**config.mk**
```make
export PLATFORM = asap7
export DESIGN_NAME = c9_response_compactor
export DESIGN_NICKNAME = d
export VERILOG_FILES = /design/src/rtl/c9_response_compactor.sv
export SDC_FILE = /design/constraint.sdc
export NUM_CORES = 1
export LEC_CHECK = 0
export ABC_AREA = 1
export ABC_CLOCK_PERIOD_IN_PS = 570
export BUFFER_PORTS_ARGS = -buffer_cell BUFx4_ASAP7_75t_R
export CAP_MARGIN = 20
export CORE_AREA = 1.2 1.2 7.6 7.8
export CORNER = TC
export CTS_BUF_LIST = BUFx4_ASAP7_75t_R
export CTS_CLUSTER_SIZE = 40
export DETAILED_ROUTE_END_ITERATION = 10
export DIE_AREA = 0 0 8.8 9
export PLACE_DENSITY = 0.79
export SYNTH_ARGS = -nofsm -noshare
export SYNTH_HDL_FRONTEND = slang
export SYNTH_SLANG_ARGS = --single-unit
export TNS_END_PERCENT = 10
```
**constraint.sdc**
```tcl
# times in ps, capacitances in fF
create_clock -name clk -period 570 [get_ports clk]
set_input_delay 85.5 -clock clk [delete_from_list [all_inputs] [get_ports clk]]
set_output_delay 85.5 -clock clk [all_outputs]
set_load 5 [all_outputs]
```
**src/rtl/c9_response_compactor.sv**
```systemverilog
// Serial-input signature register and pattern counter for the C9 G5gat output.
// Optional C9_RESP_XMASK_EN adds resp_x, which masks unknown response bits to 0.
module c9_response_compactor #(
  parameter int              SIG_W        = 16,
  parameter logic [SIG_W-1:0] POLY        = 16'h1021,
  parameter logic [SIG_W-1:0] SEED        = 16'hFFFF,
  parameter int              NUM_PATTERNS = 16,
  parameter int              CNT_W        = 8,
  parameter logic [SIG_W-1:0] GOLDEN      = 16'h0000
) (
  input  logic             clk,
  input  logic             rst,
  input  logic             start,
  input  logic             resp_valid,
  input  logic             resp_bit,
`ifdef C9_RESP_XMASK_EN
  input  logic             resp_x,
`endif
  output logic             resp_ready,
  output logic             busy,
  output logic             done,
  output logic             pass,
  output logic [SIG_W-1:0] signature,
  output logic [CNT_W-1:0] pat_count
);

  typedef enum logic [1:0] {IDLE, RUN, CHECK, DONE} state_t;

  localparam logic [CNT_W-1:0] LAST_CNT = CNT_W'(NUM_PATTERNS - 1);

  state_t           state, state_nx;
  logic             xfer, load, din, fb;
  logic [SIG_W-1:0] sig_nx;

  assign xfer = resp_valid & resp_ready;

`ifdef C9_RESP_XMASK_EN
  assign din = resp_bit & ~resp_x;
`else
  assign din = resp_bit;
`endif

  // Galois-style SISR step: shift left, fold POLY in when the feedback bit is set
  assign fb     = signature[SIG_W-1] ^ din;
  assign sig_nx = {signature[SIG_W-2:0], 1'b0} ^ (fb ? POLY : '0);

  always_comb begin
    state_nx   = state;
    resp_ready = 1'b0;
    busy       = 1'b0;
    load       = 1'b0;
    case (state)
      IDLE: if (start) begin
        load     = 1'b1;
        state_nx = RUN;
      end
      RUN: begin
        resp_ready = 1'b1;
        busy       = 1'b1;
        if (xfer && pat_count == LAST_CNT) state_nx = CHECK;
      end
      CHECK: begin
        busy     = 1'b1;
        state_nx = DONE;
      end
      DONE: if (start) begin
        load     = 1'b1;
        state_nx = RUN;
      end
      default: state_nx = IDLE;
    endcase
  end

  always_ff @(posedge clk) begin
    if (rst) begin
      state     <= IDLE;
      signature <= SEED;
      pat_count <= '0;
      done      <= 1'b0;
      pass      <= 1'b0;
    end else begin
      state <= state_nx;
      if (load) begin
        signature <= SEED;
        pat_count <= '0;
        done      <= 1'b0;
        pass      <= 1'b0;
      end else if (xfer) begin
        signature <= sig_nx;
        pat_count <= pat_count + CNT_W'(1);
      end
      if (state == CHECK) begin
        pass <= (signature == GOLDEN);
        done <= 1'b1;
      end
    end
  end

endmodule

```
---- After elaboration in Yosys (flattened, before gate mapping) ----
Index checks and enable logic that the tools add are counted.
cells by class
  add/subtract/negate cells ............... 1
  equal/unequal tests ..................... 6
  multiplexer cells ....................... 11
  bitwise operators ....................... 3
  reductions and logical operators ........ 8
operators by type and width
  cell                                                    number
  logical NOT 16 bit                                      1
  bitwise XOR 16 x 13 -> 16 bit                           1
  two-way mux 13 bit                                      1
  adder 8 x 1 -> 8 bit (second input constant)            1
  == test 8 x 4 -> 1 bit (second input constant)          1
  two-way mux 1 bit                                       7
  one-hot mux 2 bit (3 select lines)                      1
  OR reduction 2 bit                                      3
  == test 2 bit (second input constant)                   2
  two-way mux 2 bit                                       2
  == test 2 x 1 -> 1 bit (second input constant)          1
  logical NOT 2 bit                                       1
  inequality test 2 x 1 -> 1 bit (second input constant)  1
  inequality test 2 bit (second input constant)           1
  AND reduction 2 bit                                     1
  nonzero test 2 bit                                      1
  bitwise AND 1 bit                                       1
  logical AND 1 bit                                       1
  bitwise XOR 1 bit                                       1
word-level totals
  flip-flop bits (word level) ............. 28
  bits of input ports ..................... 5
  output and inout port bits .............. 28
  logic and storage cells ................. 34

---- Logic depth before layout (Yosys ltp) ----
Gate-level depths: netlist of run 1.
  depth in word-level cells ............... 6
  mapped depth ............................ 8
  depth with buffers taken out ............ 8

---- Worst setup path after synthesis of run 1 ----
OpenSTA, ideal clock, no wires.
  path type ............................... reg2reg
  from .................................... register state[1]
  to ...................................... register pat_count[5]
  setup time .............................. 21.2 ps
  arrival time ............................ 221.9 ps
  data required time ...................... 548.8 ps
  path slack .............................. 326.9 ps
  stages on the path, launching flop included .. 8
  buffers on the path ..................... 0
  period minus slack after synthesis ...... 243.1 ps
  cells stage by stage .................... DFFHQNx1 > INVx3 > NAND2x1 > NAND2x2 > OAI21x1 > INVx3 > OAI21x1 > AOI21x1
between the ends
  cells in the longest elaborated chain, start to end .. 4
  elaborated cells on any way between the ends .. 8
  classes of those cells .................. eq/ne (2); mux (2); bitwise (1); reduce/logical (3)
RTL lines
  element                                             line  text
  start: declaration                                  31    state_t state, state_nx;
  start signal: assignment                            82    state <= state_nx;
  == test 2 bit or logical NOT 2 bit (tied branches)  52    case (state)
  OR reduction 2 bit (no source line)                 --
  two-way mux 1 bit                                   --
  OR reduction 2 bit (no source line)                 --
  end signal: assignment                              90    pat_count <= pat_count + CNT_W'(1);
  end: declaration                                    24    output logic [CNT_W-1:0] pat_count
Several ways; a longest one is shown, not always the timed one.
A chain may end at the register's enable or synchronous reset.

---- Worst setup path after layout of run 1 ----
  from .................................... register state[1]
  to ...................................... register pat_count[7]
The elaborated chain is that of the path after synthesis.

==> impl_metrics.json, run 1 <==
{
  "rsz0062_at_grt": "false",
  "tns_ps": 0,
  "synth_cells": 189,
  "first_global_vias": 1396,
  "fin_worst_skew_ps": 2.90,
  "layout-drive-gt1-share_pct": 34.1,
  "antenna_cells": 0,
  "critical_path_class": "reg2reg",
  "seqCellArea_um2": 8.16,
  "worst_setup_hold_path_clk_slew_ps": 28,
  "die_w_um": 8.80,
  "area_growth_pct": 16.7,
  "hpwl_um": 279,
  "final_common_cell": "BUFx4",
  "initial_utilization_pct": 55.5,
  "fmax_mhz": 3150,
  "p_leak_nw": 24.6,
  "drc": 0,
  "synth_seq_cells": 28,
  "hold_buffers": 0,
  "wl_per_cell_um": 1.36,
  "period_needed_ps": 317,
  "crit_path_start": "state[1]",
  "hold_class": "in2reg",
  "worst_slew_pin_slew_ps": 164,
  "yosysUniqueCellTypes": 23,
  "cts_root_buf": "BUFx4",
  "maxCapViolCount": 0,
  "core_area_um2": 39.2,
  "ir_worst_vdd_v": 0.00171,
  "cp.required_ps": 624,
  "cts_max_path_buffers": 2,
  "syn_area_um2": 21.8,
  "finalCritPeriodShare_pct": 55.6,
  "cp_slowest_cell": "DFFHQNx1",
  "rows": 23,
  "setup_viol": 0,
  "worstPathBufferInverterCount": 1,
  "die_area_um2": 79.2,
  "reg2reg_to": "pat_count[7]",
  "place_congestion": 0.480,
  "final_cell_mix": "BUFx4 (35), INVx1 (32), DFFHQNx1 (28), NOR2x1 (23), AND2x2 (21)",
  "ios": 33,
  "cts_tree": "built",
  "hold_viol_final": 0,
  "critPathCaptureType": "flip-flop",
  "grt_pass1_wl_um": 591,
  "multiInputGateArea_um2": 10.6,
  "critPathMaxStageDelay_ps": 77,
  "vias": 1362,
  "port_buffers": 32,
  "yosys_warnings": 1,
  "syn_area_per_cell_um2": 0.115,
  "whs_ps": 45.3,
  "hp-start": "rst",
  "cp-start-kind": "flip-flop",
  "drt_iter0_markers": 15,
  "path_common_cell": "NOR2x1",
  "slew_headroom_pct": 48.8,
  "clock_latency_ps": 55,
  "nets": 214,
  "ff2ff_setup_slack_ps": 253,
  "crit_fanout": 35,
  "grt_util_all_layers_pct": 5.79,
  "fillerInstances": 211,
  "reg2reg_from": "state[1]",
  "grt_max_degree": 36,
  "cp_cell_sequence": "INVx3 > NOR2x2 > NAND2x2 > NOR2x2 > NAND2x1 > NOR2x1 > NOR2x1 > NOR2x1",
  "holdPathStages": 2,
  "route.antenna.remaining_nets": 0,
  "viasPerCell": 5.36,
  "die_h_um": 9,
  "cts_setup_buffers": 0,
  "min_to": "state[0]",
  "grt-ovfl-total": 0,
  "place_inst": 250,
  "firstDrtPassIters": 2,
  "maxSlewViolCount": 0,
  "synth_nets": 194,
  "cp.arrival_ps": 371,
  "cts_resized": 0,
  "cts.sinks": 28,
  "cp_top_family": "simple AND/OR/NAND/NOR gates",
  "cts_buffers": 3,
  "status": "completed",
  "final_cell_count_no_fill": 254,
  "powerDensity_nw_per_um2": 5150,
  "yosysSeqAreaShare_pct": 37.5,
  "wl_um": 345,
  "r2r_cells": 8,
  "htree_levels": 1
}
## worst max path at each step
stage | end | slack [ps] | cells after the start
global placement | pat_count[5] | 261 | 6
detailed placement | pat_count[7] | 257 | 8
floorplan | pat_count[5] | 327 | 7
finish | pat_count[7] | 253 | 8
global route | pat_count[7] | 235 | 8
CTS | pat_count[7] | 254 | 8
## cell families after synthesis
| kind of cell | after synthesis | share of synthesized area [%] |
|---|---|---|
| AO/OA/AOI/OAI | 17 | 8.57 |
| XOR/XNOR | 2 | 1.47 |
| flip-flops | 28 | 37.5 |
| AND/OR/NAND/NOR | 89 | 38.6 |
| buffers and inverters | 53 | 13.9 |
## Yosys cell counts
cell	n	share of area, %
AND4x1	3	1.4
BUFx3	2	0.80
AO21x1	4	1.6
OR3x1	15	6.0
AND3x1	5	2.0
OR2x2	1	0.40
BUFx6f	1	0.67
XOR2x2	2	1.5
NOR2x1	23	9.2
DFFHQNx1	28	37
BUFx2	14	4.7
NAND2x1	12	4.8
NOR2x2	2	1.3
INVx3	3	1.0
AOI21x1	6	3.2
OAI21x1	4	2.1
NAND3x1	4	2.9
NAND2x2	3	2.0
OA21x2	2	0.94
INVx1	32	6.4
AO221x1	1	0.67
AND2x2	21	8.4
INVx2	1	0.27
## metal layers
metal	up-vias	share of wire (%)	wire length [µm]	track usage [%]
M4	21	6.4	22	2.28
M6	0	0	0	0
M7	-	0	0	0
M5	0	4.1	14	2.11
M3	53	48	164	11.5
M2	688	41	143	12.3
M1	600	-	-	-
## where the power goes
part	switching, mW	internal, mW
Clock	0.0172	0.0101
Sequential	0.00351	0.0629
Combinational	0.0210	0.0162
Total	0.0417	0.0891
## registers in the layout, indices dropped and copies added, names as in the netlist
register	count
signature	16
pat_count	8
state	2
done	1
pass	1
## worst reg2reg max path, stage by stage, from the launching register on
cell	delay, ps
DFFHQNx1	77
INVx3	20
NOR2x2	17
NAND2x2	73
NOR2x2	52
NAND2x1	27
NOR2x1	21
NOR2x1	16
NOR2x1	14
## cell type report
cell class	count	area share [%]
Clock inverter	1	0.229
Multi-Input combinational cell	108	41.7
Sequential cell	28	32.1
Timing Repair Buffer	32	12.9
Tap cell	46	5.28
Clock buffer	3	1.20
Inverter	36	6.60
## through the flow
stage	setup WS, ps	total power, mW	cell area, µm²	util (%)
floorplan	327	0.0997	21.8	-
global placement	261	0.106	25.0	63.8
detailed placement	257	0.106	25.0	63.8
CTS	254	0.132	25.4	64.8
global route	235	0.135	25.4	64.8
finish	253	0.131	25.4	64.8
(Power assumes the default switching activity.)
==> run 2: changes to the inputs <==
==> config.mk (replaced) <==
export PLATFORM = asap7
export DESIGN_NAME = c9_response_compactor
export DESIGN_NICKNAME = d
export VERILOG_FILES = /design/src/rtl/c9_response_compactor.sv
export SDC_FILE = /design/constraint.sdc
export NUM_CORES = 1
export LEC_CHECK = 0
export ABC_AREA = 0
export ABC_CLOCK_PERIOD_IN_PS = 280
export BUFFER_PORTS_ARGS = -buffer_cell BUFx4_ASAP7_75t_R
export CAP_MARGIN = 20
export CORE_AREA = 1.2 1.2 7.8 8
export CORNER = TC
export CTS_BUF_LIST = BUFx4_ASAP7_75t_R
export CTS_CLUSTER_SIZE = 40
export DETAILED_ROUTE_END_ITERATION = 10
export DIE_AREA = 0 0 9 9.2
export PLACE_DENSITY = 0.77
export SYNTH_ARGS = -nofsm -noshare
export SYNTH_HDL_FRONTEND = slang
export SYNTH_SLANG_ARGS = --single-unit
export TNS_END_PERCENT = 10
==> constraint.sdc (replaced) <==
# times in ps, capacitances in fF
create_clock -name clk -period 280 [get_ports clk]
set_input_delay 42 -clock clk [delete_from_list [all_inputs] [get_ports clk]]
set_output_delay 42 -clock clk [all_outputs]
set_load 5 [all_outputs]
==> impl_metrics.json, run 2 <==
{
  "status": "completed",
  "maxSlewViolCount": 0,
  "hold_viol_final": 0,
  "synthTopCellsByArea": "DFFHQNx1 (39%), NAND2x1 (11%), INVx1 (6.4%), BUFx2 (5.2%), AO21x2 (4.3%)",
  "cp.arrival_ps": 225,
  "hold_buffers": 0,
  "period_needed_ps": 267,
  "cts_root_buf": "BUFx4",
  "cp_slowest_cell": "DFFHQNx1",
  "min_to": "state[1]",
  "area_growth_pct": 18.9,
  "final_common_cell": "BUFx4",
  "wl_per_cell_um": 1.49,
  "grt_util_all_layers_pct": 5.89,
  "critical_path_class": "reg2out",
  "viasPerCell": 5.75,
  "yosysTopAreaCellShare_pct": 38.5,
  "cp-start-kind": "flip-flop",
  "largest_registers": "signature x16, pat_count x8, state x2",
  "synth_seq_cells": 28,
  "initial_utilization_pct": 50.0,
  "synth_cells": 180,
  "yosysSeqAreaShare_pct": 38.5,
  "syn_area_um2": 21.2,
  "yosysMostFrequentCell": "INVx1",
  "die_w_um": 9,
  "cts_setup_buffers": 0,
  "first_global_vias": 1458,
  "core_area_um2": 42.3,
  "hp-start": "rst",
  "rsz0062_at_grt": "false",
  "critPathCaptureType": "output pin",
  "ir_worst_vdd_v": 0.00238,
  "largest_reg_flops": 16,
  "power_uw": 202,
  "finalCritPeriodShare_pct": 95.4,
  "worst_slew_pin_slew_ps": 80.4,
  "grt_pass1_wl_um": 642,
  "ys_top_cells_by_count": "INVx1 (31), DFFHQNx1 (28), NAND2x1 (27), BUFx2 (15)",
  "pre_cts_slack_ps": 32.7,
  "fin_worst_skew_ps": 2.73,
  "die_area_um2": 82.8,
  "cp.required_ps": 238,
  "cts_max_path_buffers": 2,
  "ys.flop_type": "DFFHQNx1",
  "clock_latency_ps": 55,
  "whs_ps": 0.515,
  "layout-drive-gt1-share_pct": 33.5,
  "cp_cell_sequence": "BUFx3 > AND2x2 > BUFx4",
  "grt-ovfl-total": 0,
  "synth_nets": 185,
  "yosysUniqueCellTypes": 28,
  "holdPathStages": 2,
  "drt_iter0_markers": 21,
  "reg2reg_to": "signature[15]",
  "r2r_cells": 5,
  "setup_viol": 0,
  "wl_um": 375,
  "final_cell_mix": "BUFx4 (35), INVx1 (31), DFFHQNx1 (28), NAND2x1 (27)",
  "die_h_um": 9.20,
  "synthArstFlopShare_pct": 0,
  "synth_top_area_cell": "DFFHQNx1",
  "cts_tree": "built",
  "reg2reg_from": "state[0]",
  "firstDrtPassIters": 2,
  "ff2ff_setup_slack_ps": 30,
  "grt_max_degree": 17,
  "regMostFlops": "signature",
  "p_leak_nw": 25.6,
  "cts_buffers": 3,
  "crit_fanout": 7,
  "cts_resized": 0,
  "hold_class": "in2reg",
  "fillerInstances": 235,
  "rows": 24,
  "hpwl_um": 299,
  "route.antenna.remaining_nets": 0,
  "worst_setup_hold_path_clk_slew_ps": 30,
  "nets": 209,
  "fin_ws_ps": 13.0,
  "htree_levels": 1,
  "ios": 33,
  "port_buffers": 32,
  "drc": 0,
  "fmax_mhz": 3750,
  "yosys_warnings": 1,
  "powerDensity_nw_per_um2": 8030,
  "slew_headroom_pct": 74.9,
  "tns_ps": 0,
  "cts.sinks": 28,
  "critPathMaxStageDelay_ps": 83,
  "maxCapViolCount": 0,
  "antenna_cells": 0,
  "vias": 1443,
  "syn_area_per_cell_um2": 0.118,
  "place_congestion": 0.486
}
## run 2: cell count changes after synthesis, sizes merged, moves of 6 or more
| cell | change |
|---|---|
| AO21 | +15 |
| NAND2 | +12 |
| XNOR2 | +6 |
| OR3 | -9 |
| NOR2 | -24 |
| AND2 | -14 |
## run 2: power breakdown
part	switching, mW	internal [mW]	leakage (nW)
registers	0.00197	0.119	6.03
logic	0.0135	0.00968	19.2
clock network	0.0373	0.0212	0.435
total	0.0528	0.150	25.6
## run 2: cell families after synthesis
| logic type | after synthesis | share of synthesized area [%] |
|---|---|---|
| buffers and inverters | 52 | 14.4 |
| adders and majority gates | 1 | 0.619 |
| AOI/OAI and AO/OA | 27 | 13.4 |
| xor gates and xnor gates | 6 | 4.61 |
| and+or+nand+nor | 66 | 28.5 |
| DFF | 28 | 38.5 |
## run 2: area by class of cell
class	count	area (µm²)	area share, %
timing repair buffer	37	3.70	14.7
tap	48	1.40	5.56
inverter	34	1.57	6.25
clock buffer	3	0.306	1.22
multi-input combinational	100	9.97	39.6
clock inverter	1	0.0729	0.289
sequential	28	8.16	32.4
## run 2: how the worst max path moves through the flow
stage             start       endpoint
4_1_cts        state[1]     resp_ready
3_5_place_dp   state[1]   signature[3]
5_1_grt        state[0]     resp_ready
6_report       state[1]     resp_ready
2_1_floorplan  state[0]   pat_count[0]
3_3_place_gp   state[0]  signature[10]
## run 2: stage by stage
| stage | util (%) | cell area, µm² | instances |
|---|---|---|---|
| final | 59.5 | 25.2 | 251 |
| after global routing | 59.5 | 25.2 | 251 |
| after CTS | 59.5 | 25.2 | 251 |
| after detailed placement | 58.6 | 24.8 | 247 |
| after global placement | 58.6 | 24.8 | 247 |
| after floorplan | - | 21.2 | 180 |
## run 2: worst max-delay path: cells and delay by family (launching register included)
family / cells / cell delay (ps)
buffers and inverters: 2 / 65
and+or+nand+nor: 1 / 20
DFF: 1 / 83
## run 2: routing by layer
| metal | wire, µm | GRT usage, % | up-vias |
|---|---|---|---|
| M1 | - | - | 613 |
| M2 | 145 | 12.6 | 749 |
| M3 | 187 | 11.6 | 63 |
| M4 | 30 | 2.38 | 18 |
| M5 | 12 | 1.96 | 0 |
| M6 | 0 | 0 | 0 |
| M7 | 0 | 0 | - |
==> run 3: changes to the inputs <==
--- a/config.mk
+++ b/config.mk
@@ -6,16 +6,16 @@
 export NUM_CORES = 1
 export LEC_CHECK = 0
 export ABC_AREA = 0
-export ABC_CLOCK_PERIOD_IN_PS = 280
+export ABC_CLOCK_PERIOD_IN_PS = 320
 export BUFFER_PORTS_ARGS = -buffer_cell BUFx4_ASAP7_75t_R
 export CAP_MARGIN = 20
-export CORE_AREA = 1.2 1.2 7.8 8
+export CORE_AREA = 1.2 1.2 7.5 7.7
 export CORNER = TC
 export CTS_BUF_LIST = BUFx4_ASAP7_75t_R
 export CTS_CLUSTER_SIZE = 40
 export DETAILED_ROUTE_END_ITERATION = 10
-export DIE_AREA = 0 0 9 9.2
-export PLACE_DENSITY = 0.77
+export DIE_AREA = 0 0 8.7 8.9
+export PLACE_DENSITY = 0.8
 export SYNTH_ARGS = -nofsm -noshare
 export SYNTH_HDL_FRONTEND = slang
 export SYNTH_SLANG_ARGS = --single-unit
==> constraint.sdc (replaced) <==
# times in ps, capacitances in fF
create_clock -name clk -period 320 [get_ports clk]
set_input_delay 48 -clock clk [delete_from_list [all_inputs] [get_ports clk]]
set_output_delay 48 -clock clk [all_outputs]
set_load 5 [all_outputs]
==> impl_metrics.json, run 3 (synthesis results as in run 2) <==
{
  "wl_um": 388,
  "first_global_vias": 1468,
  "largest_registers": "signature x16, pat_count x8, state x2",
  "maxCapViolCount": 0,
  "fin_worst_skew_ps": 3.60,
  "worst_slew_pin_slew_ps": 143,
  "reg2reg_to": "signature[0]",
  "ir_worst_vdd_v": 0.00321,
  "route.m4.wl_um": 31,
  "regMostFlops": "signature",
  "cts_max_path_buffers": 2,
  "setup_viol": 0,
  "final_cell_mix": "BUFx4 (35), INVx1 (31), DFFHQNx1 (28), NAND2x1 (27)",
  "tns_ps": 0,
  "cts_setup_buffers": 0,
  "cp.arrival_ps": 232,
  "grt_pass1_wl_um": 621,
  "wl_per_cell_um": 1.58,
  "grt_max_degree": 17,
  "viasPerCell": 6.09,
  "slew_headroom_pct": 55.3,
  "initial_utilization_pct": 54.9,
  "clock_latency_ps": 56,
  "cts.sinks": 28,
  "place_congestion": 0.475,
  "cts_tree": "built",
  "dr_wl_m3_um": 191,
  "die_w_um": 8.70,
  "cts_root_buf": "BUFx4",
  "cp_slowest_cell": "DFFHQNx1",
  "largest_reg_flops": 16,
  "ff2ff_setup_slack_ps": 47,
  "status": "completed",
  "finalCritPeriodShare_pct": 87.5,
  "core_area_um2": 38.6,
  "htree_levels": 1,
  "fillerInstances": 215,
  "vias": 1492,
  "hold_class": "in2reg",
  "hold_buffers": 0,
  "r2r_cells": 4,
  "p_leak_nw": 25.0,
  "seqCellArea_um2": 8.16,
  "min_to": "state[1]",
  "power_uw": 177,
  "powerDensity_nw_per_um2": 7120,
  "rsz0062_at_grt": "false",
  "ios": 33,
  "antenna_cells": 0,
  "design_area_um2": 24.8,
  "crit_path_start": "state[1]",
  "period_needed_ps": 280,
  "fmax_mhz": 3570,
  "grt_util_all_layers_pct": 6.22,
  "multiInputGateArea_um2": 9.97,
  "grt-ovfl-total": 0,
  "drc": 0,
  "cts_resized": 0,
  "critical_path_class": "reg2out",
  "placed_area_um2": 24.4,
  "reg2reg_from": "state[1]",
  "hp-start": "rst",
  "final_common_cell": "BUFx4",
  "die_area_um2": 77.4,
  "hpwl_um": 301,
  "holdPathStages": 2,
  "highest_layer": "M5",
  "area_growth_pct": 17.0,
  "die_h_um": 8.90,
  "wl_m2_um": 150,
  "crit_fanout": 9,
  "hold_viol_final": 0,
  "cp.required_ps": 272,
  "nets": 205,
  "drt_iter0_markers": 32,
  "maxSlewViolCount": 0,
  "cts_buffers": 3,
  "rows": 23,
  "critPathCaptureType": "output pin",
  "firstDrtPassIters": 2,
  "route.antenna.remaining_nets": 0,
  "critPathMaxStageDelay_ps": 93,
  "worst_setup_hold_path_clk_slew_ps": 29,
  "cp_cell_sequence": "XNOR2x1 > INVx1 > BUFx4",
  "layout-drive-gt1-share_pct": 32.2,
  "cp-start-kind": "flip-flop",
  "port_buffers": 32
}
-- run 3: layer usage --
layer | vias to the layer above | track usage (%)
M7 | - | 0
M6 | 0 | 0
M5 | 0 | 2.52
M4 | 23 | 2.05
M3 | 94 | 13.1
M2 | 770 | 12.5
M1 | 605 | -
-- run 3: worst max-delay path, delay by kind of cell, from the launching register on --
kind / cells / cell delay, ps
XOR/XNOR: 1 / 38
buffers and inverters: 2 / 44
flip-flops: 1 / 93
-- run 3: metrics by stage --
step | setup WS, ps | cells | hold WS (ps) | util (%)
2_1_floorplan | 90.9 | 180 | 43.7 | -
3_3_place_gp | 55.3 | 241 | 64.6 | 63.3
3_5_place_dp | 50.8 | 241 | 66.7 | 63.3
4_1_cts | 39.4 | 245 | 7.36 | 64.3
5_1_grt | 31.7 | 245 | 7.56 | 64.3
6_report | 39.9 | 245 | 8.20 | 64.3
-- run 3: worst max-delay path by stage --
stage / to / slack [ps] / cells after the start
2_1_floorplan: pat_count[0] / 91 / 5
3_3_place_gp: signature[0] / 55 / 4
3_5_place_dp: signature[0] / 51 / 4
4_1_cts: busy / 39 / 3
5_1_grt: busy / 32 / 3
6_report: busy / 40 / 3
-- run 3: power by group --
group	switching (mW)	total, mW	internal, mW
clock	0.0329	0.0514	0.0185
combinational	0.0118	0.0195	0.00773
sequential	0.00177	0.106	0.104
total	0.0464	0.177	0.130
-- run 3: layout make-up --
class | count | share of cell area (%)
Clock inverter | 1 | 0.294
Multi-Input combinational cell | 100 | 40.2
Sequential cell | 28 | 32.9
Timing Repair Buffer | 33 | 13.5
Clock buffer | 3 | 1.24
Tap cell | 46 | 5.41
Inverter | 34 | 6.35
